This design was run with modified .lib files in place of the original ASAP7 PDK's. Gate delays, capacitances and power were changed (see the excerpt below), so these are not the results of the original ASAP7. The PDK's .lef, .gds and wire RC files are unchanged.

==> config.mk <==
export PLATFORM = asap7
export DESIGN_NAME = scarf_bram_ctrl
export DESIGN_NICKNAME = d
export VERILOG_FILES = /design/src/rtl/scarf_pkg.sv /design/src/rtl/scarf_bram_ctrl.sv
export SDC_FILE = /design/constraint.sdc
export NUM_CORES = 1
export LEC_CHECK = 0
export BC_NLDM_LIB_FILES = /design/modified/asap7sc7p5t_AO_RVT_FF_nldm_211120.lib /design/modified/asap7sc7p5t_INVBUF_RVT_FF_nldm_220122.lib /design/modified/asap7sc7p5t_OA_RVT_FF_nldm_211120.lib /design/modified/asap7sc7p5t_SIMPLE_RVT_FF_nldm_211120.lib /design/modified/asap7sc7p5t_SEQ_RVT_FF_nldm_220123.lib
export BUFFER_PORTS_ARGS = -buffer_cell BUFx2_ASAP7_75t_R
export CAP_MARGIN = 10
export CORE_ASPECT_RATIO = 0.8
export CORE_MARGIN = 0.75
export CORE_UTILIZATION = 30
export CORNER = BC
export CTS_CLUSTER_DIAMETER = 40
export CTS_CLUSTER_SIZE = 8
export DETAILED_ROUTE_END_ITERATION = 10
export PLACE_DENSITY = 0.6
export SLEW_MARGIN = 20
export SYNTH_ARGS = -nofsm -noshare
export SYNTH_HDL_FRONTEND = slang
export SYNTH_SLANG_ARGS = --single-unit
==> constraint.sdc <==
# times in ps, capacitances in fF
create_clock -name clk -period 220 [get_ports clk]
set_clock_uncertainty 15 [all_clocks]
set_input_delay 22 -clock clk [delete_from_list [all_inputs] [get_ports clk]]
set_output_delay 22 -clock clk [all_outputs]
set_load 2 [all_outputs]
==> src/rtl/scarf_pkg.sv <==
// Shared definitions for the SCARF SPI-to-BRAM bridge: FSM state encoding
// and the default bus address of the bridge.
package scarf_pkg;

   typedef enum logic [2:0] {
      ST_IDLE  = 3'd0,
      ST_ADDR  = 3'd1,
      ST_WDATA = 3'd2,
      ST_RDATA = 3'd3,
      ST_SKIP  = 3'd4
   } state_e;

   localparam logic [6:0] DEFAULT_SLAVE_ID = 7'h01;

endpackage : scarf_pkg

==> src/rtl/scarf_bram_ctrl.sv <==
// SPI-slave to single-port BRAM bridge. The SPI front end hands over one
// byte per data_in_valid strobe; the first byte of a selected transaction
// is the RAM address, later bytes are written (write cycles) or only
// advance the address (read cycles). The RAM itself sits beside this block.
//
//   state  | meaning
//   -------+-----------------------------------------------------------
//   IDLE   | chip select inactive, waiting for a new transaction
//   ADDR   | chip select active, waiting for the address byte
//   WDATA  | each byte is written at ram_addr, then ram_addr advances
//   RDATA  | each byte advances ram_addr; read_data_out follows the RAM
//   SKIP   | transaction addressed to another slave, ignore until finish
module scarf_bram_ctrl
   import scarf_pkg::*;
#(
   parameter logic [6:0]  SLAVE_ID = DEFAULT_SLAVE_ID,
   parameter int unsigned ADDR_W   = 8
) (
   input  logic              clk,
   input  logic              rst_n_sync,
   input  logic [7:0]        data_in,
   input  logic              data_in_valid,
   input  logic              data_in_finished,
   input  logic [6:0]        slave_id_in,
   input  logic              rnw_in,
   output logic [7:0]        read_data_out,
   output logic [ADDR_W-1:0] ram_addr,
   output logic [7:0]        ram_wdata,
   output logic              ram_we,
   input  logic [7:0]        ram_rdata
);

   state_e            state_q, state_d;
   logic [ADDR_W-1:0] addr_q;
   logic [7:0]        wdata_q;
   logic              we_q;
   logic [7:0]        rdata_q;
   logic              id_hit;
   logic [ADDR_W-1:0] byte_addr;

   assign id_hit    = (slave_id_in == SLAVE_ID);
   assign byte_addr = ADDR_W'(data_in);

   // Next-state decode; end of chip select wins over everything else.
   always_comb begin
      state_d = state_q;
      case (state_q)
         ST_IDLE: state_d = ST_ADDR;
         ST_ADDR: begin
            if (data_in_valid) begin
               if (!id_hit) begin
                  state_d = ST_SKIP;
               end else if (rnw_in) begin
                  state_d = ST_RDATA;
               end else begin
                  state_d = ST_WDATA;
               end
            end
         end
         default: state_d = state_q;
      endcase
      if (data_in_finished) begin
         state_d = ST_IDLE;
      end
   end

   // State register and all registered outputs. The write-enable pulse
   // itself triggers the post-write address increment one clock later, so a
   // byte accepted together with the end of chip select still completes.
   // read_data_out is gated by the next state so it is zero in exactly the
   // cycles the FSM is outside RDATA.
   always_ff @(posedge clk) begin
      if (!rst_n_sync) begin
         state_q <= ST_IDLE;
         addr_q  <= '0;
         wdata_q <= 8'h00;
         we_q    <= 1'b0;
         rdata_q <= 8'h00;
      end else begin
         state_q <= state_d;
         we_q    <= 1'b0;
         rdata_q <= (state_d == ST_RDATA) ? ram_rdata : 8'h00;
         if (we_q) begin
            addr_q <= addr_q + ADDR_W'(1);
         end
         case (state_q)
            ST_ADDR: begin
               if (data_in_valid && id_hit) begin
                  addr_q <= byte_addr;
               end
            end
            ST_WDATA: begin
               if (data_in_valid) begin
                  wdata_q <= data_in;
                  we_q    <= 1'b1;
               end
            end
            ST_RDATA: begin
               if (data_in_valid) begin
                  addr_q <= addr_q + ADDR_W'(1);
               end
            end
            default: ;
         endcase
      end
   end

   assign ram_addr      = addr_q;
   assign ram_wdata     = wdata_q;
   assign ram_we        = we_q;
   assign read_data_out = rdata_q;

endmodule : scarf_bram_ctrl

==> asap7_excerpts/config.mk <==
# Excerpt of asap7/config.mk
# The design's config.mk overrides what is set with ?=.
export DONT_USE_CELLS          = *x1p*_ASAP7* *xp*_ASAP7*
export DONT_USE_CELLS          += SDF* ICG*
export IO_PLACER_H             ?= M4
export IO_PLACER_V             ?= M5
export PLACE_DENSITY ?= 0.60
export MIN_ROUTING_LAYER       ?= M2
export MIN_CLK_ROUTING_LAYER   ?= M4
export MAX_ROUTING_LAYER       ?= M7
==> asap7_excerpts/tech.lef <==
# Excerpt of asap7/lef/asap7_tech_1x_201209.lef
LAYER M2
  TYPE ROUTING ;
  DIRECTION HORIZONTAL ;
  WIDTH 0.018 ;
  PITCH 0.045 0.036 ;
END M2
LAYER M3
  TYPE ROUTING ;
  DIRECTION VERTICAL ;
  PITCH 0.036 ;
  WIDTH 0.018 ;
END M3
LAYER M4
  TYPE ROUTING ;
  DIRECTION HORIZONTAL ;
  PITCH 0.048 ;
  WIDTH 0.024 ;
END M4
LAYER M5
  TYPE ROUTING ;
  DIRECTION VERTICAL ;
  PITCH 0.048 ;
  WIDTH 0.024 ;
END M5
LAYER M6
  TYPE ROUTING ;
  DIRECTION HORIZONTAL ;
  PITCH 0.064 ;
  WIDTH 0.032 ;
END M6
LAYER M7
  TYPE ROUTING ;
  DIRECTION VERTICAL ;
  PITCH 0.064 ;
  WIDTH 0.032 ;
  TYPE ROUTING ;
  DIRECTION VERTICAL ;
END M7
# Excerpt of asap7/lef/asap7sc7p5t_28_R_1x_220121a.lef
SITE asap7sc7p5t
  CLASS CORE ;
  SIZE 0.054 BY 0.270 ;
END asap7sc7p5t
==> asap7_excerpts/setRC.tcl <==
# Excerpt of asap7/setRC.tcl
# kohm/um and fF/um, for estimates until the routed wires are extracted.
set_layer_rc -layer M2 -resistance 4.62311E-02 -capacitance 1.84542E-01
set_layer_rc -layer M3 -resistance 3.63251E-02 -capacitance 1.53955E-01
set_layer_rc -layer M4 -resistance 2.03083E-02 -capacitance 1.89434E-01
set_layer_rc -layer M5 -resistance 1.93005E-02 -capacitance 1.71593E-01
set_layer_rc -layer M6 -resistance 1.18619E-02 -capacitance 1.76146E-01
set_layer_rc -layer M7 -resistance 1.25311E-02 -capacitance 1.47030E-01
set_wire_rc -signal -resistance 3.23151E-02 -capacitance 1.73323E-01
set_wire_rc -clock -resistance 5.13971E-02 -capacitance 1.44549E-01
==> asap7_excerpts/modified/cells.lib <==
/* modified .lib (not the original values) */
/* An excerpt, not the whole library; the values are the modified ones that the flow read. Cells:
   for some kinds of gate, the type with the most total area after synthesis (run 1). Some cells of
   the worst setup path after layout (run 1) are included. Some of that path's arcs have their delay
   table, with only the index points near the path's slews and loads. Of an arc's conditions, only
   those that set its delay on the path are kept. Further tables are examples, with their first few
   index points only. All files have the units and conditions of the first. Everything else is left
   out. */
/* /design/modified/asap7sc7p5t_AO_RVT_FF_nldm_211120.lib (modified) */
library (asap7sc7p5t_AO_RVT_FF_nldm_211120) {
  delay_model : table_lookup;
  capacitive_load_unit (1,ff);
  leakage_power_unit : "1pW";
  time_unit : "1ps";
  voltage_unit : "1V";
  nom_voltage : 0.77;
  lu_table_template (delay_template_7x7_x1) {
    variable_1 : input_net_transition;
    variable_2 : total_output_net_capacitance;
  }
  power_lut_template (power_template_7x7_x1) {
    variable_1 : input_transition_time;
    variable_2 : total_output_net_capacitance;
  }
  cell (AO21x1_ASAP7_75t_R) {
    area : 0.08748;
    pin (Y) {
      direction : output;
      function : "(A1 * A2) + (B)";
      timing () {
        related_pin : "B";
        timing_sense : positive_unate;
        timing_type : combinational;
        when : "(!A1 * A2)";
        cell_rise (delay_template_7x7_x1) {
          index_1 ("20, 40, 80");
          index_2 ("0.72, 1.44");
          values ( \
            "10.3254, 11.9166", \
            "12.4282, 14.0263", \
            "15.0424, 16.7063" \
          );
        }
      }
    }
    pin (A1) {
      direction : input;
      capacitance : 0.558007;
    }
    pin (A2) {
      direction : input;
      capacitance : 0.570756;
    }
    pin (B) {
      direction : input;
      capacitance : 0.571017;
    }
  }
  cell (AO32x1_ASAP7_75t_R) {
    area : 0.11664;
    leakage_power () {
      value : 112.659;
    }
    pin (Y) {
      direction : output;
      function : "(A1 * A2 * A3) + (B1 * B2)";
      timing () {
        related_pin : "A2";
        timing_sense : positive_unate;
        timing_type : combinational;
        when : "(A1 * A3 * !B1 * !B2)";
        cell_rise (delay_template_7x7_x1) {
          index_1 ("5, 10, 20");
          index_2 ("0.72, 1.44");
          values ( \
            "12.4484, 14.316", \
            "13.1963, 15.0648", \
            "14.6654, 16.538" \
          );
        }
      }
      internal_power () {
        related_pin : "B2";
        when : "(!A1 * !A2 * !A3 * B1)";
        rise_power (power_template_7x7_x1) {
          index_1 ("5, 10, 20");
          index_2 ("0.72, 1.44");
          values ( \
            "0.122319, 0.126769", \
            "0.118839, 0.122977", \
            "0.115434, 0.116943" \
          );
        }
      }
    }
    pin (A1) {
      direction : input;
      capacitance : 0.50034;
    }
    pin (A2) {
      direction : input;
      capacitance : 0.422763;
    }
    pin (A3) {
      direction : input;
      capacitance : 0.465703;
    }
    pin (B1) {
      direction : input;
      capacitance : 0.437318;
    }
    pin (B2) {
      direction : input;
      capacitance : 0.39878;
    }
  }
  cell (AOI21x1_ASAP7_75t_R) {
    area : 0.11664;
    pin (Y) {
      direction : output;
      function : "(!A1 * !B) + (!A2 * !B)";
      timing () {
        related_pin : "B";
        timing_sense : negative_unate;
        timing_type : combinational;
        when : "(A1 * !A2)";
        cell_rise (delay_template_7x7_x1) {
          index_1 ("20, 40, 80");
          index_2 ("1.44, 2.88, 5.76");
          values ( \
            "10.2525, 13.2325, 18.7156", \
            "13.1875, 17.0913, 23.435", \
            "17.0403, 22.1358, 30.5297" \
          );
        }
      }
    }
    pin (A1) {
      direction : input;
      capacitance : 1.11581;
    }
    pin (A2) {
      direction : input;
      capacitance : 0.980793;
    }
    pin (B) {
      direction : input;
      capacitance : 1.11746;
    }
  }
}
/* /design/modified/asap7sc7p5t_INVBUF_RVT_FF_nldm_220122.lib (modified) */
library (asap7sc7p5t_INVBUF_RVT_FF_nldm_211120) {
  lu_table_template (delay_template_7x7_x1) {
    variable_1 : input_net_transition;
    variable_2 : total_output_net_capacitance;
  }
  power_lut_template (power_template_7x7_x1) {
    variable_1 : input_transition_time;
    variable_2 : total_output_net_capacitance;
  }
  cell (BUFx2_ASAP7_75t_R) {
    area : 0.0729;
    leakage_power () {
      value : 193.962;
    }
    pin (Y) {
      direction : output;
      function : "A";
      timing () {
        related_pin : "A";
        timing_sense : positive_unate;
        timing_type : combinational;
        cell_rise (delay_template_7x7_x1) {
          index_1 ("5, 10, 20");
          index_2 ("1.44, 2.88");
          values ( \
            "15.2713, 18.0235", \
            "17.1062, 19.8515", \
            "20.3582, 23.0862" \
          );
        }
      }
    }
    pin (A) {
      direction : input;
      capacitance : 0.427011;
    }
  }
  cell (INVx1_ASAP7_75t_R) {
    area : 0.04374;
    leakage_power () {
      value : 48.5981;
    }
    pin (Y) {
      direction : output;
      function : "!A";
      timing () {
        related_pin : "A";
        timing_sense : negative_unate;
        timing_type : combinational;
        cell_rise (delay_template_7x7_x1) {
          index_1 ("5, 10, 20");
          index_2 ("0.72, 1.44");
          values ( \
            "5.45694, 7.53187", \
            "7.00985, 9.29875", \
            "9.20752, 12.2479" \
          );
        }
      }
      internal_power () {
        related_pin : "A";
        rise_power (power_template_7x7_x1) {
          index_1 ("5, 10");
          index_2 ("0.72, 1.44");
          values ( \
            "0.145186, 0.149528", \
            "0.139789, 0.142403" \
          );
        }
      }
    }
    pin (A) {
      direction : input;
      capacitance : 0.485438;
    }
  }
}
/* /design/modified/asap7sc7p5t_OA_RVT_FF_nldm_211120.lib (modified) */
library (asap7sc7p5t_OA_RVT_FF_nldm_211120) {
  lu_table_template (delay_template_7x7_x1) {
    variable_1 : input_net_transition;
    variable_2 : total_output_net_capacitance;
  }
  cell (OA211x2_ASAP7_75t_R) {
    area : 0.11664;
    leakage_power () {
      value : 223.036;
    }
    pin (Y) {
      direction : output;
      function : "(A1 * B * C) + (A2 * B * C)";
      timing () {
        related_pin : "A1";
        timing_sense : positive_unate;
        timing_type : combinational;
        cell_rise (delay_template_7x7_x1) {
          index_1 ("5, 10");
          index_2 ("1.44, 2.88");
          values ( \
            "14.5193, 16.6826", \
            "15.584, 17.6756" \
          );
        }
      }
    }
    pin (A1) {
      direction : input;
      capacitance : 0.384228;
    }
    pin (A2) {
      direction : input;
      capacitance : 0.404997;
    }
    pin (B) {
      direction : input;
      capacitance : 0.310282;
    }
    pin (C) {
      direction : input;
      capacitance : 0.317555;
    }
  }
}
/* /design/modified/asap7sc7p5t_SIMPLE_RVT_FF_nldm_211120.lib (modified) */
library (asap7sc7p5t_SIMPLE_RVT_FF_nldm_250407) {
  lu_table_template (delay_template_7x7) {
    variable_1 : input_net_transition;
    variable_2 : total_output_net_capacitance;
  }
  cell (AND2x2_ASAP7_75t_R) {
    area : 0.08748;
    cell_leakage_power : 157.19;
    leakage_power () {
      value : 157.19;
    }
    pin (Y) {
      direction : output;
      function : "(A * B)";
      timing () {
        related_pin : "A";
        timing_sense : positive_unate;
        timing_type : combinational;
        cell_rise (delay_template_7x7) {
          index_1 ("5, 10, 20");
          index_2 ("1.44, 2.88, 5.76");
          values ( \
            "11.1414, 13.0492, 16.3401", \
            "11.8851, 13.791, 17.0776", \
            "13.2123, 15.1283, 18.4246" \
          );
        }
      }
    }
    pin (A) {
      direction : input;
      capacitance : 0.531595;
    }
    pin (B) {
      direction : input;
      capacitance : 0.54239;
    }
  }
  cell (NAND2x1_ASAP7_75t_R) {
    area : 0.08748;
    cell_leakage_power : 112.455;
    leakage_power () {
      value : 112.455;
    }
    pin (Y) {
      direction : output;
      function : "(!A) + (!B)";
      timing () {
        related_pin : "A";
        timing_sense : negative_unate;
        timing_type : combinational;
        cell_rise (delay_template_7x7) {
          index_1 ("20, 40");
          index_2 ("1.44, 2.88, 5.76");
          values ( \
            "16.8945, 21.5786, 30.4197", \
            "22.5085, 28.6117, 38.5135" \
          );
        }
      }
    }
    pin (A) {
      direction : input;
      capacitance : 0.884764;
    }
    pin (B) {
      direction : input;
      capacitance : 0.886051;
    }
  }
  cell (NOR2x1_ASAP7_75t_R) {
    area : 0.08748;
    cell_leakage_power : 116.517;
    leakage_power () {
      value : 116.517;
    }
    pin (Y) {
      direction : output;
      function : "(!A * !B)";
      timing () {
        related_pin : "A";
        timing_sense : negative_unate;
        timing_type : combinational;
        cell_fall (delay_template_7x7) {
          index_1 ("20, 40");
          index_2 ("5.76, 11.52, 23.04");
          values ( \
            "22.048, 34.5288, 59.3868", \
            "27.8698, 40.5585, 65.4338" \
          );
        }
      }
    }
    pin (A) {
      direction : input;
      capacitance : 1.14391;
    }
    pin (B) {
      direction : input;
      capacitance : 1.1594;
    }
  }
  cell (OR3x1_ASAP7_75t_R) {
    area : 0.08748;
    cell_leakage_power : 111.394;
    leakage_power () {
      value : 111.394;
    }
    pin (Y) {
      direction : output;
      function : "(A) + (B) + (C)";
      timing () {
        related_pin : "A";
        timing_sense : positive_unate;
        timing_type : combinational;
        cell_rise (delay_template_7x7) {
          index_1 ("5, 10, 20");
          index_2 ("0.72, 1.44, 2.88");
          values ( \
            "8.18813, 9.8942, 13.092", \
            "9.3416, 11.0498, 14.2537", \
            "10.9172, 12.65, 15.8977" \
          );
        }
      }
    }
    pin (A) {
      direction : input;
      capacitance : 0.679843;
    }
    pin (B) {
      direction : input;
      capacitance : 0.637714;
    }
    pin (C) {
      direction : input;
      capacitance : 0.672119;
    }
  }
  cell (XNOR2x1_ASAP7_75t_R) {
    area : 0.17496;
    cell_leakage_power : 258.066;
    leakage_power () {
      value : 258.066;
    }
    pin (Y) {
      direction : output;
      function : "(A * B) + (!A * !B)";
      timing () {
        related_pin : "A";
        timing_sense : non_unate;
        timing_type : combinational;
        cell_rise (delay_template_7x7) {
          index_1 ("5, 10, 20");
          index_2 ("0.72, 1.44, 2.88");
          values ( \
            "7.93234, 10.0519, 14.1249", \
            "9.61026, 11.6899, 15.7595", \
            "12.2596, 14.8377, 19.1863" \
          );
        }
      }
    }
    pin (A) {
      direction : input;
      capacitance : 1.71484;
    }
    pin (B) {
      direction : input;
      capacitance : 1.73322;
    }
  }
}
/* /design/modified/asap7sc7p5t_SEQ_RVT_FF_nldm_220123.lib (modified) */
library (asap7sc7p5t_SEQ_RVT_FF_nldm_220123) {
  lu_table_template (delay_template_7x7) {
    variable_1 : input_net_transition;
    variable_2 : total_output_net_capacitance;
  }
  power_lut_template (passive_power_template_7x1) {
    variable_1 : input_transition_time;
  }
  cell (DFFHQNx1_ASAP7_75t_R) {
    area : 0.2916;
    leakage_power () {
      value : 266.735;
    }
    pin (QN) {
      direction : output;
      function : "IQN";
      timing () {
        related_pin : "CLK";
        timing_sense : non_unate;
        timing_type : rising_edge;
        cell_fall (delay_template_7x7) {
          index_1 ("10, 20, 40");
          index_2 ("2.88, 5.76, 11.52");
          values ( \
            "29.7355, 35.8483, 46.0347", \
            "31.6054, 37.7201, 47.9274", \
            "34.3101, 40.4247, 50.6248" \
          );
        }
      }
    }
    pin (CLK) {
      direction : input;
      capacitance : 0.438488;
      internal_power () {
        when : "(!D * !QN)";
        fall_power (passive_power_template_7x1) {
          index_1 ("5, 10, 20");
          values ( \
            "0.919722, 0.912298, 0.905691" \
          );
        }
      }
    }
    pin (D) {
      direction : input;
      capacitance : 0.521934;
    }
    ff (IQN,IQNN) {
      clocked_on : "CLK";
      next_state : "!D";
    }
  }
}
(results with the modified .lib)
# After elaboration in Yosys (flattened, before gate mapping)
# Cells that the tools add are included.
totals:
  output_inout_bits: 25
  word_cells: 26
  ff_bits: 28
  input_bits: 28
op_classes:
  muxes: 10
  n_eq_ne: 5
  addsub: 1
  n_reduce_logical: 5
op_table:
  columns: ["operator", "count"]
  rows:
  - ["8-bit two-way mux", 3]
  - ["8-bit one-hot mux with 2 select lines", 1]
  - ["3-bit by 2-bit == test with 1-bit output (second input constant)", 3]
  - ["3-bit two-way mux", 3]
  - ["8-bit by 1-bit adder with 8-bit output (second input constant)", 1]
  - ["7-bit by 1-bit == test with 1-bit output (second input constant)", 1]
  - ["3-bit one-hot mux with 2 select lines", 1]
  - ["2-bit AND reduction", 3]
  - ["3-bit by 1-bit == test with 1-bit output (second input constant)", 1]
  - ["3-bit zero test", 1]
  - ["1-bit two-way mux", 2]
  - ["1-bit logical AND", 1]

# Longest topological paths before layout
# Gate-level depths: netlist (run 1).
depth:
  depth_word: 7
  ltp_mapped: 7
  mapped_depth_nobuf: 5

# Worst setup path before layout (run 1)
# OpenSTA, ideal clock, no wires.
synth_timing:
  kind: "register -> register"
  from: "register state_q[2]"
  to: "register wdata_q[7] (netlist: ram_wdata[7])"
  stages_incl_launch_ff: 8
  t_required_ps: 194.7
  t_arrival_ps: 140.8
  synth_period_minus_slack_ps: 166.1
  n_path_buf: 3
  setup_ps: 10.3
  path_slack_ps: 53.9
  path_cell_list: "DFFHQNx1 -> NAND2x1 -> OR3x1 -> BUFx4f -> BUFx3 -> NAND2x1 -> OA211x2 -> BUFx3"
synth_via:
  elab_chain_len: 2
synth_lines:
  columns: ["element", "line_no", "rtl"]
  rows:
  - ["start: declaration", "scarf_bram_ctrl.sv:33", "state_e state_q, state_d;"]
  - ["start signal: assignment", "scarf_bram_ctrl.sv:80", "state_q <= state_d;"]
  - ["3-bit by 2-bit == test with 1-bit output", "scarf_bram_ctrl.sv:86", "case (state_q)"]
  - ["2-bit AND reduction (no source line)", null, null]
  - ["end signal: assignment", "scarf_bram_ctrl.sv:94", "wdata_q <= data_in;"]
  - ["end: declaration", "scarf_bram_ctrl.sv:35", "logic [7:0] wdata_q;"]
# Every way passes these cells.
# A chain may end at the register's enable or synchronous reset.

# Worst setup path after layout (run 1)
layout_timing:
  from: "register state_q[2]"
  to: "register addr_q[6] (netlist: ram_addr[6])"
layout_via:
  elab_chain_len: 2
  word_cells_on_any_way: 3
  cone_classes: "eq/ne: 2; mux: 1"
layout_lines:
  columns: ["element", "line_no", "rtl"]
  rows:
  - ["3-bit by 2-bit == test with 1-bit output or 3-bit by 1-bit == test with 1-bit output (tied branches)", "scarf_bram_ctrl.sv:86", null]
  - ["8-bit one-hot mux with 2 select lines *", "scarf_bram_ctrl.sv:86", null]
  - ["end signal: assignment", "scarf_bram_ctrl.sv:84", "addr_q <= addr_q + ADDR_W'(1);"]
  - ["end signal: assignment", "scarf_bram_ctrl.sv:89", "addr_q <= byte_addr;"]
  - ["end signal: assignment", "scarf_bram_ctrl.sv:100", "addr_q <= addr_q + ADDR_W'(1);"]
  - ["end: declaration", "scarf_bram_ctrl.sv:34", "logic [ADDR_W-1:0] addr_q;"]
# Mark *: on every way between the ends. The rest lies on a longest branch, timed or not.

# Cells and area after synthesis (run 1), for the excerpt's cell types
synth_cell_usage:
  columns: ["cell_type", "count", "total_area_um2"]
  rows:
  - ["DFFHQNx1", 28, 8.165]
  - ["INVx1", 33, 1.443]
  - ["AO32x1", 9, 1.050]
  - ["OA211x2", 8, 0.933]
  - ["AND2x2", 10, 0.875]
  - ["NAND2x1", 10, 0.875]
  - ["BUFx2", 11, 0.802]
  - ["AO21x1", 9, 0.787]
  - ["OR3x1", 7, 0.612]
  - ["NOR2x1", 4, 0.350]
  - ["AOI21x1", 2, 0.233]
  - ["XNOR2x1", 1, 0.175]
  - ["types not in the excerpt (13)", 38, 3.980]
  - ["all cells", 170, 20.281]

# Worst setup path after layout (run 1), arc by arc
# With extracted wires. A load is pins plus wire; the timer also models wire resistance, so a delay can differ from the table's value at that load.
layout_path_start:
  kind: "register -> register"
  launch_clk_at_ps: 43.9
layout_path_arcs:
  columns: ["cell_type", "arc", "edges", "wire_delay_in_ps", "in_slew_ps", "fanout", "load_fF", "cell_delay_ps", "t_out_ps"]
  rows:
  - ["DFFHQNx1", "CLK->QN", "rise->fall", 0.0, 38.5, 6, 4.19, 36.6, 80.6]
  - ["NAND2x1", "A->Y", "fall->rise", 0.5, 22.5, 4, 3.20, 23.4, 104.5]
  - ["NOR2x1", "A->Y", "rise->fall", 0.2, 30.3, 8, 6.05, 25.2, 129.8]
  - ["AOI21x1", "B->Y", "fall->rise", 1.4, 36.2, 7, 5.21, 21.0, 152.2]
  - ["AO21x1", "B->Y", "rise->rise", 0.3, 30.2, 1, 0.48, 10.9, 163.4]
  - ["AO32x1", "A2->Y", "rise->rise", 0.0, 5.1, 1, 0.50, 11.9, 175.3]
  - ["BUFx2", "A->Y", "rise->rise", 0.0, 6.5, 1, 0.72, 14.4, 189.8]
layout_path_end:
  t_arrival_ps: 189.9
  t_required_ps: 245.5
  path_slack_ps: 55.6

(results with the modified .lib)
==> summary.md, run 1 <==
- **status** finished, final reports clean
- **DR vias** 1,734
- **hold depth** 4
- **Largest delay share family, worst path** simple AND/OR/NAND/NOR gates
- **Avg Cell Area, Syn** 0.119 um^2
- **Starting DRT DRC Count** 77
- **Final Hold Vio Count** 0
- **WL final** 415 um
- **number of post-CTS setup repair buffers** 0
- **max incr delay on CP** 37 ps
- **static leakage** 31.4 nW
- **RSZ-0062 raised after global routing** no
- **required time of the critical path** 245 ps
- **number of pins exceeding their max-slew limit in the final report** 0
- **Die Width** 10.7 um
- **total of cells resized after clock tree synthesis** 0
- **wire length of the first global-routing pass** 682 um
- **DRC violation count after routing** 0
- **worst slew pin tran** 74.6 ps
- **cells along the critical path** NAND2x1, NOR2x1, AOI21x1, AO21x1, AO32x1, BUFx2
- **buffers plus inverters on the worst setup path** 1
- **slack of the worst reg-to-reg path** 56 ps
- **count of non-filler cells in the finished layout** 304
- **largest net degree at the start of global routing** 23
- **Skew-Pair Late Insertion Delay** 44 ps
- **Pre-antenna DRT Iters** 4
- **area share of the largest cell type after synthesis** 40.3%
- **highest ir drop seen on vdd** 0.00322 V
- **Area contributors post-synth** DFFHQNx1_ASAP7_75t_R 40%, INVx1_ASAP7_75t_R 7.1%, AO32x1_ASAP7_75t_R 5.2%
- **Cell Pwr Density** 13,100 mW/mm^2
- **synthesized net count** 198
- **critical path capture point type** flip-flop
- **TritonCTS clock tree** built
- **class of the tightest hold or removal check** primary input to flip-flop
- **overall overflow remaining after global route** 0
- **critical path class** flip-flop to flip-flop
- **floorplan die area** 94.7 um^2
- **Routed wire per std cell** 1.37 um
- **number of clock sinks seen by CTS** 28
- **Top-Level Pins** 53
- **effective utilization at floorplan** 30.3%
- **routability congestion estimate** 0.507
- **synthesized cell area** 20.3 um^2
- **DP Cell Count** 261
- **count of input and output buffers** 52
- **ys flop type** DFFHQNx1_ASAP7_75t_R
- **worst slew margin relative to its limit** 76.7%
- **YS warnings** 1
- **number of CTS-inserted buffers** 3
- **Std-Cell Rows** 27
- **gate count after technology mapping** 170
- **clock root cell** BUFx2_ASAP7_75t_R
- **shortest clock period the worst path allows after layout** 164 ps
- **part of the total power dissipated in combinational logic** 11.2%
- **max-cap viol count** 0
- **Clock Power Share** 21.6%
- **Max Root-Sink Buffers** 2
- **global-route usage over all layers** 5.51%
- **total stage count of the critical path** 6
- **vertical die dimension** 8.85 um
- **async set-or-reset flop fraction in the synthesized netlist** 0%
- **critical path arrival** 190 ps
- **distinct cell type count of the synthesized netlist** 25
- **kind of start point of the critical path** flip-flop
- **ratio of final minimum period to clock period** 74.7%
- **number of global-route vias before repair** 1,707
- **final setup vio count** 0
- **number of synthesized register bits** 28
- **length in cells of the worst reg-to-reg path** 6
- **proportion of total power due to net switching** 19.0%
- **Antenna Cells** 0
- **nets** 279
- **leading area contributor after synthesis** DFFHQNx1_ASAP7_75t_R
- **internal power** 0.291 mW
- **total design power** 0.360 mW
- **pre-CTS WS** 55.1 ps
- **half-perimeter wire length after detailed placement** 299 um
- **Max stage delay cell, worst path** DFFHQNx1_ASAP7_75t_R
- **remaining antenna violation count** 0
- **setup_tns** 0 ps
- **number of levels in the clock H-tree** 1
- **worst hold margin** 2.89 ps
- **biggest fanout along the worst timing path** 8
- **CORE AREA** 66.9 um^2
- **number of filler cells placed in the layout** 360
- **relative area change from synthesis to final layout** 35.9%
- **sequential element share of the synthesized area** 40.3%
- **maximum clock frequency** 6080 MHz
- **worst setup margin** 55.6 ps
- **clock slew at the register clock pins of the worst setup and hold paths** 39 ps
- **reported net switching power** 0.0682 mW
- **share of total power in sequential cells** 67.3%
- **mean number of vias per cell** 5.70
- **ratio of cells with drive above 1 in the final layout** 51.2%
- **CTS hold repair buffers** 39
power groups by stage:
stage | Combinational, mW | Sequential [mW] | Clock [mW]
CTS | 0.0400 | 0.242 | 0.0785
global route | 0.0421 | 0.242 | 0.0826
finish | 0.0401 | 0.242 | 0.0776
global placement | 0.0254 | 0.251 | 0
detailed placement | 0.0253 | 0.251 | 0
floorplan | 0.0121 | 0.251 | 0
registers in the layout (all words and copies together) (netlist names):
register	count
ram_addr	8
ram_wdata	8
read_data_out	8
state_q	3
ram_we	1
kinds of logic (layout without fill, tap and decap cells):
family,count (synthesis),count (layout),share of synthesized area (%)
flip-flops,28,28,40.3
buffers and inverters,48,128,13.2
XOR/XNOR,2,2,1.65
AND/OR/NAND/NOR,47,47,20.8
AO/OA/AOI/OAI,45,45,24.0
placed cells by master, fill, tap and decap left out, drive strengths merged:
cell type	instances
BUF	94
INV	34
DFFHQN	28
NAND2	10
AND2	10
AO21	9
OA21	9
AO32	9
OA211	8
AND3	7
OR3	7
OAI21	7
OR2	4
NOR2	4
AND5	2
AOI21	2
OR4	2
XNOR2	1
XOR2	1
AND4	1
AO22	1
worst paths after layout:
path	start	to
worst max-delay path	state_q[2]$_SDFF_PN0_	ram_addr[6]$_SDFF_PN0_
worst min-delay path	data_in[7]	ram_addr[7]$_SDFF_PN0_
worst max register to register	state_q[2]$_SDFF_PN0_	ram_addr[6]$_SDFF_PN0_
worst min register to register	ram_addr[2]$_SDFF_PN0_	ram_addr[2]$_SDFF_PN0_
worst min-delay path, cell delays in order:
cell	delay, ps
BUFx2_ASAP7_75t_R	12
BUFx2_ASAP7_75t_R	15
AO32x1_ASAP7_75t_R	11
OA21x2_ASAP7_75t_R	12
Yosys cell counts (2+ instances only):
library cell,number
OR2x2_ASAP7_75t_R,4
AOI21x1_ASAP7_75t_R,2
OA21x2_ASAP7_75t_R,9
OR3x1_ASAP7_75t_R,7
AO32x1_ASAP7_75t_R,9
OA211x2_ASAP7_75t_R,8
INVx1_ASAP7_75t_R,33
BUFx2_ASAP7_75t_R,11
AND3x1_ASAP7_75t_R,7
AND2x2_ASAP7_75t_R,10
NAND2x1_ASAP7_75t_R,10
BUFx3_ASAP7_75t_R,2
OAI21x1_ASAP7_75t_R,7
AND5x1_ASAP7_75t_R,2
AO21x1_ASAP7_75t_R,9
NOR2x1_ASAP7_75t_R,4
DFFHQNx1_ASAP7_75t_R,28
per-stage QoR:
step	instance area, um^2	util (%)
finish	27.6	41.2
global route	27.6	41.2
global placement	24.4	36.5
detailed placement	24.4	36.5
CTS	27.6	41.2
floorplan	20.3	-
final cells by class:
| type | count | area [um^2] | share of cell area [%] |
|---|---|---|---|
| Multi-Input combinational cell | 94 | 9.43 | 34.2 |
| Tap cell | 54 | 1.57 | 5.71 |
| Timing Repair Buffer | 91 | 6.63 | 24.1 |
| Sequential cell | 28 | 8.16 | 29.6 |
| Clock inverter | 1 | 0.0875 | 0.317 |
| Clock buffer | 3 | 0.219 | 0.794 |
| Inverter | 33 | 1.44 | 5.24 |
layer usage:
metal | part of all wire, % | up-vias | wire length [um] | GRT usage [%]
M7 | 0 | - | 0 | 0
M2 | 42 | 877 | 173 | 12.6
M3 | 43 | 110 | 180 | 10.7
M6 | 0 | 0 | 0 | 0
M1 | - | 717 | - | -
M5 | 4.3 | 0 | 18 | 1.37
M4 | 10 | 30 | 42 | 2.06
Note: power is estimated with default switching activity, not from simulation.
==> run 2, diff against run 1 <==
==> constraint.sdc (replaced) <==
# times in ps, capacitances in fF
create_clock -name clk -period 170 [get_ports clk]
set_clock_uncertainty 15 [all_clocks]
set_input_delay 17 -clock clk [delete_from_list [all_inputs] [get_ports clk]]
set_output_delay 17 -clock clk [all_outputs]
set_load 2 [all_outputs]
(results with the modified .lib)
==> summary.md, run 2 (synthesized netlist as in run 1, its figures left out) <==
- **area used by sequential logic in the layout** 8.18 um^2, +0.18%
- **Top-Level Pins** 53, unchanged
- **number of global-route vias before repair** 1,790, +4.9%
- **number of CTS-inserted buffers** 3, unchanged
- **worst slew pin tran** 74.9 ps, +0.316 ps
- **static leakage** 35.4 nW, +13%
- **biggest fanout along the worst timing path** 8, unchanged
- **shortest clock period the worst path allows after layout** 166 ps, +1.38 ps
- **most common cell after layout, fill and taps aside** BUFx2_ASAP7_75t_R
- **highest ir drop seen on vdd** 0.00427 V, +33%
- **remaining antenna violation count** 0, unchanged
- **number of clock sinks seen by CTS** 28, unchanged
- **commonest non-fill, non-tap cells in the layout** 111 x BUFx2_ASAP7_75t_R, 33 x INVx1_ASAP7_75t_R, 27 x DFFHQNx1_ASAP7_75t_R
- **Starting DRT DRC Count** 29, -62%
- **critical path capture point type** flip-flop
- **Routed wire per std cell** 1.36 um, -0.68%
- **effective utilization at floorplan** 30.3%, unchanged
- **ratio of final minimum period to clock period** 97.5%, +23 points
- **critical path arrival** 191 ps, about the same
- **overall overflow remaining after global route** 0, unchanged
- **worst slew margin relative to its limit** 76.6%, -0.099 points
- **floorplan die area** 94.7 um^2, unchanged
- **count of input and output buffers** 52, unchanged
- **instance area after placement** 24.8 um^2, +1.8%
- **Max Root-Sink Buffers** 2, unchanged
- **kind of start point of the critical path** flip-flop
- **maximum clock frequency** 6030 MHz, -0.83%
- **critical path class** flip-flop to flip-flop
- **half-perimeter wire length after detailed placement** 305 um, +2.1%
- **max-cap viol count** 0, unchanged
- **number of pins exceeding their max-slew limit in the final report** 0, unchanged
- **largest net degree at the start of global routing** 23, unchanged
- **TritonCTS clock tree** built
- **number of levels in the clock H-tree** 1, unchanged
- **mean number of vias per cell** 5.43, -4.8%
- **clock root cell** BUFx2_ASAP7_75t_R
- **setup_tns** 0 ps, unchanged
- **M2 layer usage reported by global route** 13.7%, +1.1 points
- **clock slew at the register clock pins of the worst setup and hold paths** 39 ps, about the same
- **multi-input logic area** 9.43 um^2, unchanged
- **DR vias** 1,771, +2.1%
- **ratio of cells with drive above 1 in the final layout** 55.5%, +4.3 points
- **global-route usage over all layers** 6.00%, +0.49 points
- **Die Width** 10.7 um, unchanged
- **most used routing layer** M2
- **Pre-antenna DRT Iters** 4, unchanged
- **M3 track demand over resource in global routing** 11.6%, +0.87 points
- **final cell area excluding filler cells** 29.2 um^2, +6.1%
- **required time of the critical path** 195 ps, -50 ps
- **CORE AREA** 66.9 um^2, unchanged
- **wire length of the first global-routing pass** 731 um, +7.2%
- **relative area change from synthesis to final layout** 44.2%
- **number of filler cells placed in the layout** 402, +12%
- **Final Hold Vio Count** 0, unchanged
- **vertical die dimension** 8.85 um, unchanged
- **fraction of the core area covered by cells at the end of the flow** 43.7%, +2.5 points
- **final setup vio count** 0, unchanged
- **Cell Pwr Density** 16,100 mW/mm^2, +23%
- **Skew-Pair Late Insertion Delay** 44 ps, about the same
- **WL final** 442 um, +6.5%
- **routability congestion estimate** 0.534, +5.4%
- **Antenna Cells** 0, unchanged
- **Std-Cell Rows** 27, unchanged
- **routing usage on M4** 2.14%, +0.087 points
- **RSZ-0062 raised after global routing** no
- **class of the tightest hold or removal check** primary input to flip-flop
- **nets** 301, +7.9%
- **DRC violation count after routing** 0, unchanged
- **status** finished, final reports clean
==> run 2: cell count changes in the layout (fill, tap and decap cells not counted), sizes merged <==
cell	before	now
BUF	94	116
==> run 2: final timing paths <==
| path | startpoint | endpoint | slack, ps | cells past startpoint |
|---|---|---|---|---|
| worst max-delay path | state_q[2]$_SDFF_PN0_ | read_data_out[5]$_SDFF_PN0_ | 4 | 6 |
| worst min-delay path | data_in_finished | state_q[0]$_SDFF_PN0_ | 4 | 5 |
| worst max register to register | state_q[2]$_SDFF_PN0_ | read_data_out[5]$_SDFF_PN0_ | 4 | 6 |
| worst min register to register | ram_wdata[2]$_SDFFE_PN0P_ | ram_wdata[2]$_SDFFE_PN0P_ | 27 | 2 |
==> run 2: worst max-delay path, cell delays in order (launching register included) <==
cell	delay, ps
DFFHQNx2_ASAP7_75t_R	37
AND3x1_ASAP7_75t_R	19
AND2x2_ASAP7_75t_R	17
AO21x1_ASAP7_75t_R	12
AND5x1_ASAP7_75t_R	32
AND2x2_ASAP7_75t_R	14
BUFx2_ASAP7_75t_R	14
==> run 2: metal layers <==
| metal | vias up | wire length [um] |
|---|---|---|
| M1 | 761 | - |
| M2 | 884 | 180 |
| M3 | 97 | 198 |
| M4 | 29 | 39 |
| M5 | 0 | 23 |
| M6 | 0 | 0 |
| M7 | - | 0 |
==> run 2: layout make-up <==
| type | count | area share [%] |
|---|---|---|
| multi-input cells | 94 | 32.3 |
| repair buffers | 113 | 28.4 |
| inverters | 33 | 4.94 |
| well taps | 54 | 5.38 |
| clock inverters | 1 | 0.299 |
| flip-flops and latches | 28 | 28.0 |
| clock buffers | 3 | 0.748 |
==> run 2: power breakdown <==
part	switching [mW]	total, mW	internal, mW	leakage, nW
registers	0.000806	0.313	0.312	8.25
logic	0.0178	0.0553	0.0374	26.7
clock network	0.0711	0.101	0.0301	0.388
total	0.0897	0.470	0.380	35.4
==> run 2: per-stage QoR <==
step / hold slack [ps] / setup slack, ps / power, mW / std cells
floorplan: 4.06 / 3.89 / 0.341 / 170
global placement: 18.3 / 14.9 / 0.358 / 266
detailed placement: 18.4 / 14.5 / 0.358 / 266
CTS: 0.339 / 5.47 / 0.468 / 323
global route: 3.00 / 0.304 / 0.480 / 326
finish: 3.52 / 4.22 / 0.470 / 326
==> run 2: timing repair <==
action,4_1_cts,5_1_grt
hold endpoints to repair,27,2
hold buffers,53,3
gates resized for setup,0,1
setup buffers,0,0
setup endpoints to repair,0,4
==> run 3, diff against run 2 <==
--- a/config.mk
+++ b/config.mk
@@ -9,12 +9,13 @@
 export BUFFER_PORTS_ARGS = -buffer_cell BUFx2_ASAP7_75t_R
 export CAP_MARGIN = 10
 export CORE_ASPECT_RATIO = 0.8
-export CORE_MARGIN = 0.75
+export CORE_MARGIN = 1
 export CORE_UTILIZATION = 30
 export CORNER = BC
 export CTS_CLUSTER_DIAMETER = 40
 export CTS_CLUSTER_SIZE = 8
 export DETAILED_ROUTE_END_ITERATION = 10
+export GPL_TIMING_DRIVEN = 0
 export PLACE_DENSITY = 0.6
 export SLEW_MARGIN = 20
 export SYNTH_ARGS = -nofsm -noshare
(results with the modified .lib)
==> summary.md, run 3 (synthesized netlist as in run 1, its figures left out) <==
- **status** finished, final reports clean
- **critical path class** flip-flop to flip-flop
- **clock slew at the register clock pins of the worst setup and hold paths** 39 ps, about the same
- **Max stage delay cell, worst path** OR4x2_ASAP7_75t_R
- **number of levels in the clock H-tree** 1, unchanged
- **Cell Pwr Density** 15,500 mW/mm^2, -3.4%
- **ratio of final minimum period to clock period** 97.5%, about the same
- **critical path arrival** 195 ps, +4 ps
- **global-route usage over all layers** 5.59%, -0.41 points
- **worst slew pin tran** 38.7 ps, -36.2 ps
- **fraction of the core area covered by cells at the end of the flow** 47.4%, +3.7 points
- **cells along the critical path** BUFx6f, OR4x1, OR4x2, XNOR2x1, AO32x1, OA21x2
- **biggest fanout along the worst timing path** 7, -1
- **maximum clock frequency** 6030 MHz, about the same
- **area used by sequential logic in the layout** 8.16 um^2, -0.18%
- **largest net degree at the start of global routing** 18, -22%
- **routability congestion estimate** 0.500, -6.3%
- **floorplan die area** 105 um^2, +11%
- **DR vias** 1,801, +1.7%
- **worst hold margin** 1.96 ps, -1.55 ps
- **TritonCTS clock tree** built
- **mean number of vias per cell** 5.36, -1.3%
- **Starting DRT DRC Count** 47, +62%
- **most common cell after layout, fill and taps aside** BUFx2_ASAP7_75t_R
- **number of pins exceeding their max-slew limit in the final report** 0, unchanged
- **overall overflow remaining after global route** 0, unchanged
- **number of global-route vias before repair** 1,800, +0.56%
- **WL final** 448 um, +1.4%
- **static leakage** 37.9 nW, +7.3%
- **CORE AREA** 64.1 um^2, -4.3%
- **highest ir drop seen on vdd** 0.00415 V, -2.8%
- **Antenna Cells** 0, unchanged
- **RSZ-0062 raised after global routing** no
- **shortest clock period the worst path allows after layout** 166 ps, -0.0687 ps
- **relative area change from synthesis to final layout** 49.7%
- **Routed wire per std cell** 1.33 um, -1.7%
- **slack of the worst reg-to-reg path** 4 ps, about the same
- **Largest delay share family, worst path** simple AND/OR/NAND/NOR gates
- **Std-Cell Rows** 26, -3.7%
- **Top-Level Pins** 53, unchanged
- **DRC violation count after routing** 0, unchanged
- **number of clock sinks seen by CTS** 28, unchanged
- **Die Width** 11.2 um, +4.7%
- **kind of start point of the critical path** flip-flop
- **count of input and output buffers** 52, unchanged
- **Final Hold Vio Count** 0, unchanged
- **vertical die dimension** 9.35 um, +5.6%
- **half-perimeter wire length after detailed placement** 334 um, +9.4%
- **nets** 313, +4.0%
- **final setup vio count** 0, unchanged
- **number of filler cells placed in the layout** 385, -4.2%
- **Pre-antenna DRT Iters** 3, -1
- **multi-input logic area** 9.61 um^2, +1.9%
- **ratio of cells with drive above 1 in the final layout** 57.4%, +1.9 points
- **buffers plus inverters on the worst setup path** 1, unchanged
- **number of CTS-inserted buffers** 3, unchanged
- **Skew-Pair Late Insertion Delay** 44 ps, about the same
- **class of the tightest hold or removal check** primary input to flip-flop
- **Max Root-Sink Buffers** 2, unchanged
- **worst slew margin relative to its limit** 87.9%, +11 points
- **critical path capture point type** flip-flop
- **required time of the critical path** 199 ps, +4 ps
- **effective utilization at floorplan** 31.7%, +1.4 points
- **max-cap viol count** 0, unchanged
- **wire length of the first global-routing pass** 762 um, +4.2%
- **max incr delay on CP** 32 ps, -5 ps
- **remaining antenna violation count** 0, unchanged
- **clock root cell** BUFx2_ASAP7_75t_R
- **commonest non-fill, non-tap cells in the layout** 123 x BUFx2_ASAP7_75t_R, 33 x INVx1_ASAP7_75t_R, 28 x DFFHQNx1_ASAP7_75t_R
## run 3: cell types whose count changed in the layout (fill, tap and decap cells not counted)
cell and change:
DFFHQNx2_ASAP7_75t_R -1, BUFx3_ASAP7_75t_R -3, BUFx2_ASAP7_75t_R +12, BUFx4f_ASAP7_75t_R +1, AND5x1_ASAP7_75t_R -1, AND5x2_ASAP7_75t_R +1
DFFHQNx1_ASAP7_75t_R +1, BUFx6f_ASAP7_75t_R +2
## run 3: area by class of cell
cell class,count,share of cell area (%)
plain buffers,14,3.79
clock inverters,1,0.288
flip-flops and latches,28,26.9
well taps,52,4.99
repair buffers,111,26.9
clock buffers,3,0.720
multi-input cells,94,31.6
inverters,33,4.75
## run 3: through the flow
step | instances | TNS [ps] | worst slack (ps) | area, um^2 | power [mW]
finish | 336 | 0 | 4.29 | 30.4 | 0.471
detailed placement | 274 | -13.0 | -10.4 | 25.6 | 0.359
floorplan | 170 | 0 | 3.89 | 20.3 | 0.341
global route | 336 | 0 | 0.843 | 30.4 | 0.483
CTS | 335 | 0 | 3.08 | 30.0 | 0.475
global placement | 274 | -14.2 | -10.9 | 25.6 | 0.359
## run 3: what timing repair did
item	4_1_cts	5_1_grt
setup buffers	1	1
pin swaps	0	1
hold buffers	57	0
endpoints found under the hold margin	28	0
setup endpoints to repair	8	6
gates resized for setup	0	3
cloned	0	0
## run 3: worst paths after layout
path	cells past startpoint	from	endpoint
hold / removal	4	data_in[3]	ram_addr[3]$_SDFF_PN0_
setup reg to reg	6	ram_addr[0]$_SDFF_PN0_	ram_addr[7]$_SDFF_PN0_
setup / recovery	6	ram_addr[0]$_SDFF_PN0_	ram_addr[7]$_SDFF_PN0_
hold reg to reg	3	ram_addr[7]$_SDFF_PN0_	ram_addr[7]$_SDFF_PN0_
## run 3: where the power goes
part | switching (mW) | total (mW) | internal, mW
combinational | 0.0187 | 0.0592 | 0.0405
clock | 0.0692 | 0.0992 | 0.0300
sequential | 0.000674 | 0.313 | 0.312
total | 0.0885 | 0.471 | 0.383
## run 3: routing by layer
layer | vias up | global-route usage (%) | wire length (um)
M7 | - | 0 | 0
M6 | 0 | 0 | 0
M3 | 89 | 9.92 | 185
M1 | 785 | - | -
M2 | 899 | 12.7 | 192
M4 | 28 | 2.65 | 45
M5 | 0 | 2.22 | 25
## run 3: worst min-delay path, stage by stage
cell	delay, ps
BUFx2_ASAP7_75t_R	12
BUFx2_ASAP7_75t_R	15
BUFx2_ASAP7_75t_R	15
AO32x1_ASAP7_75t_R	11
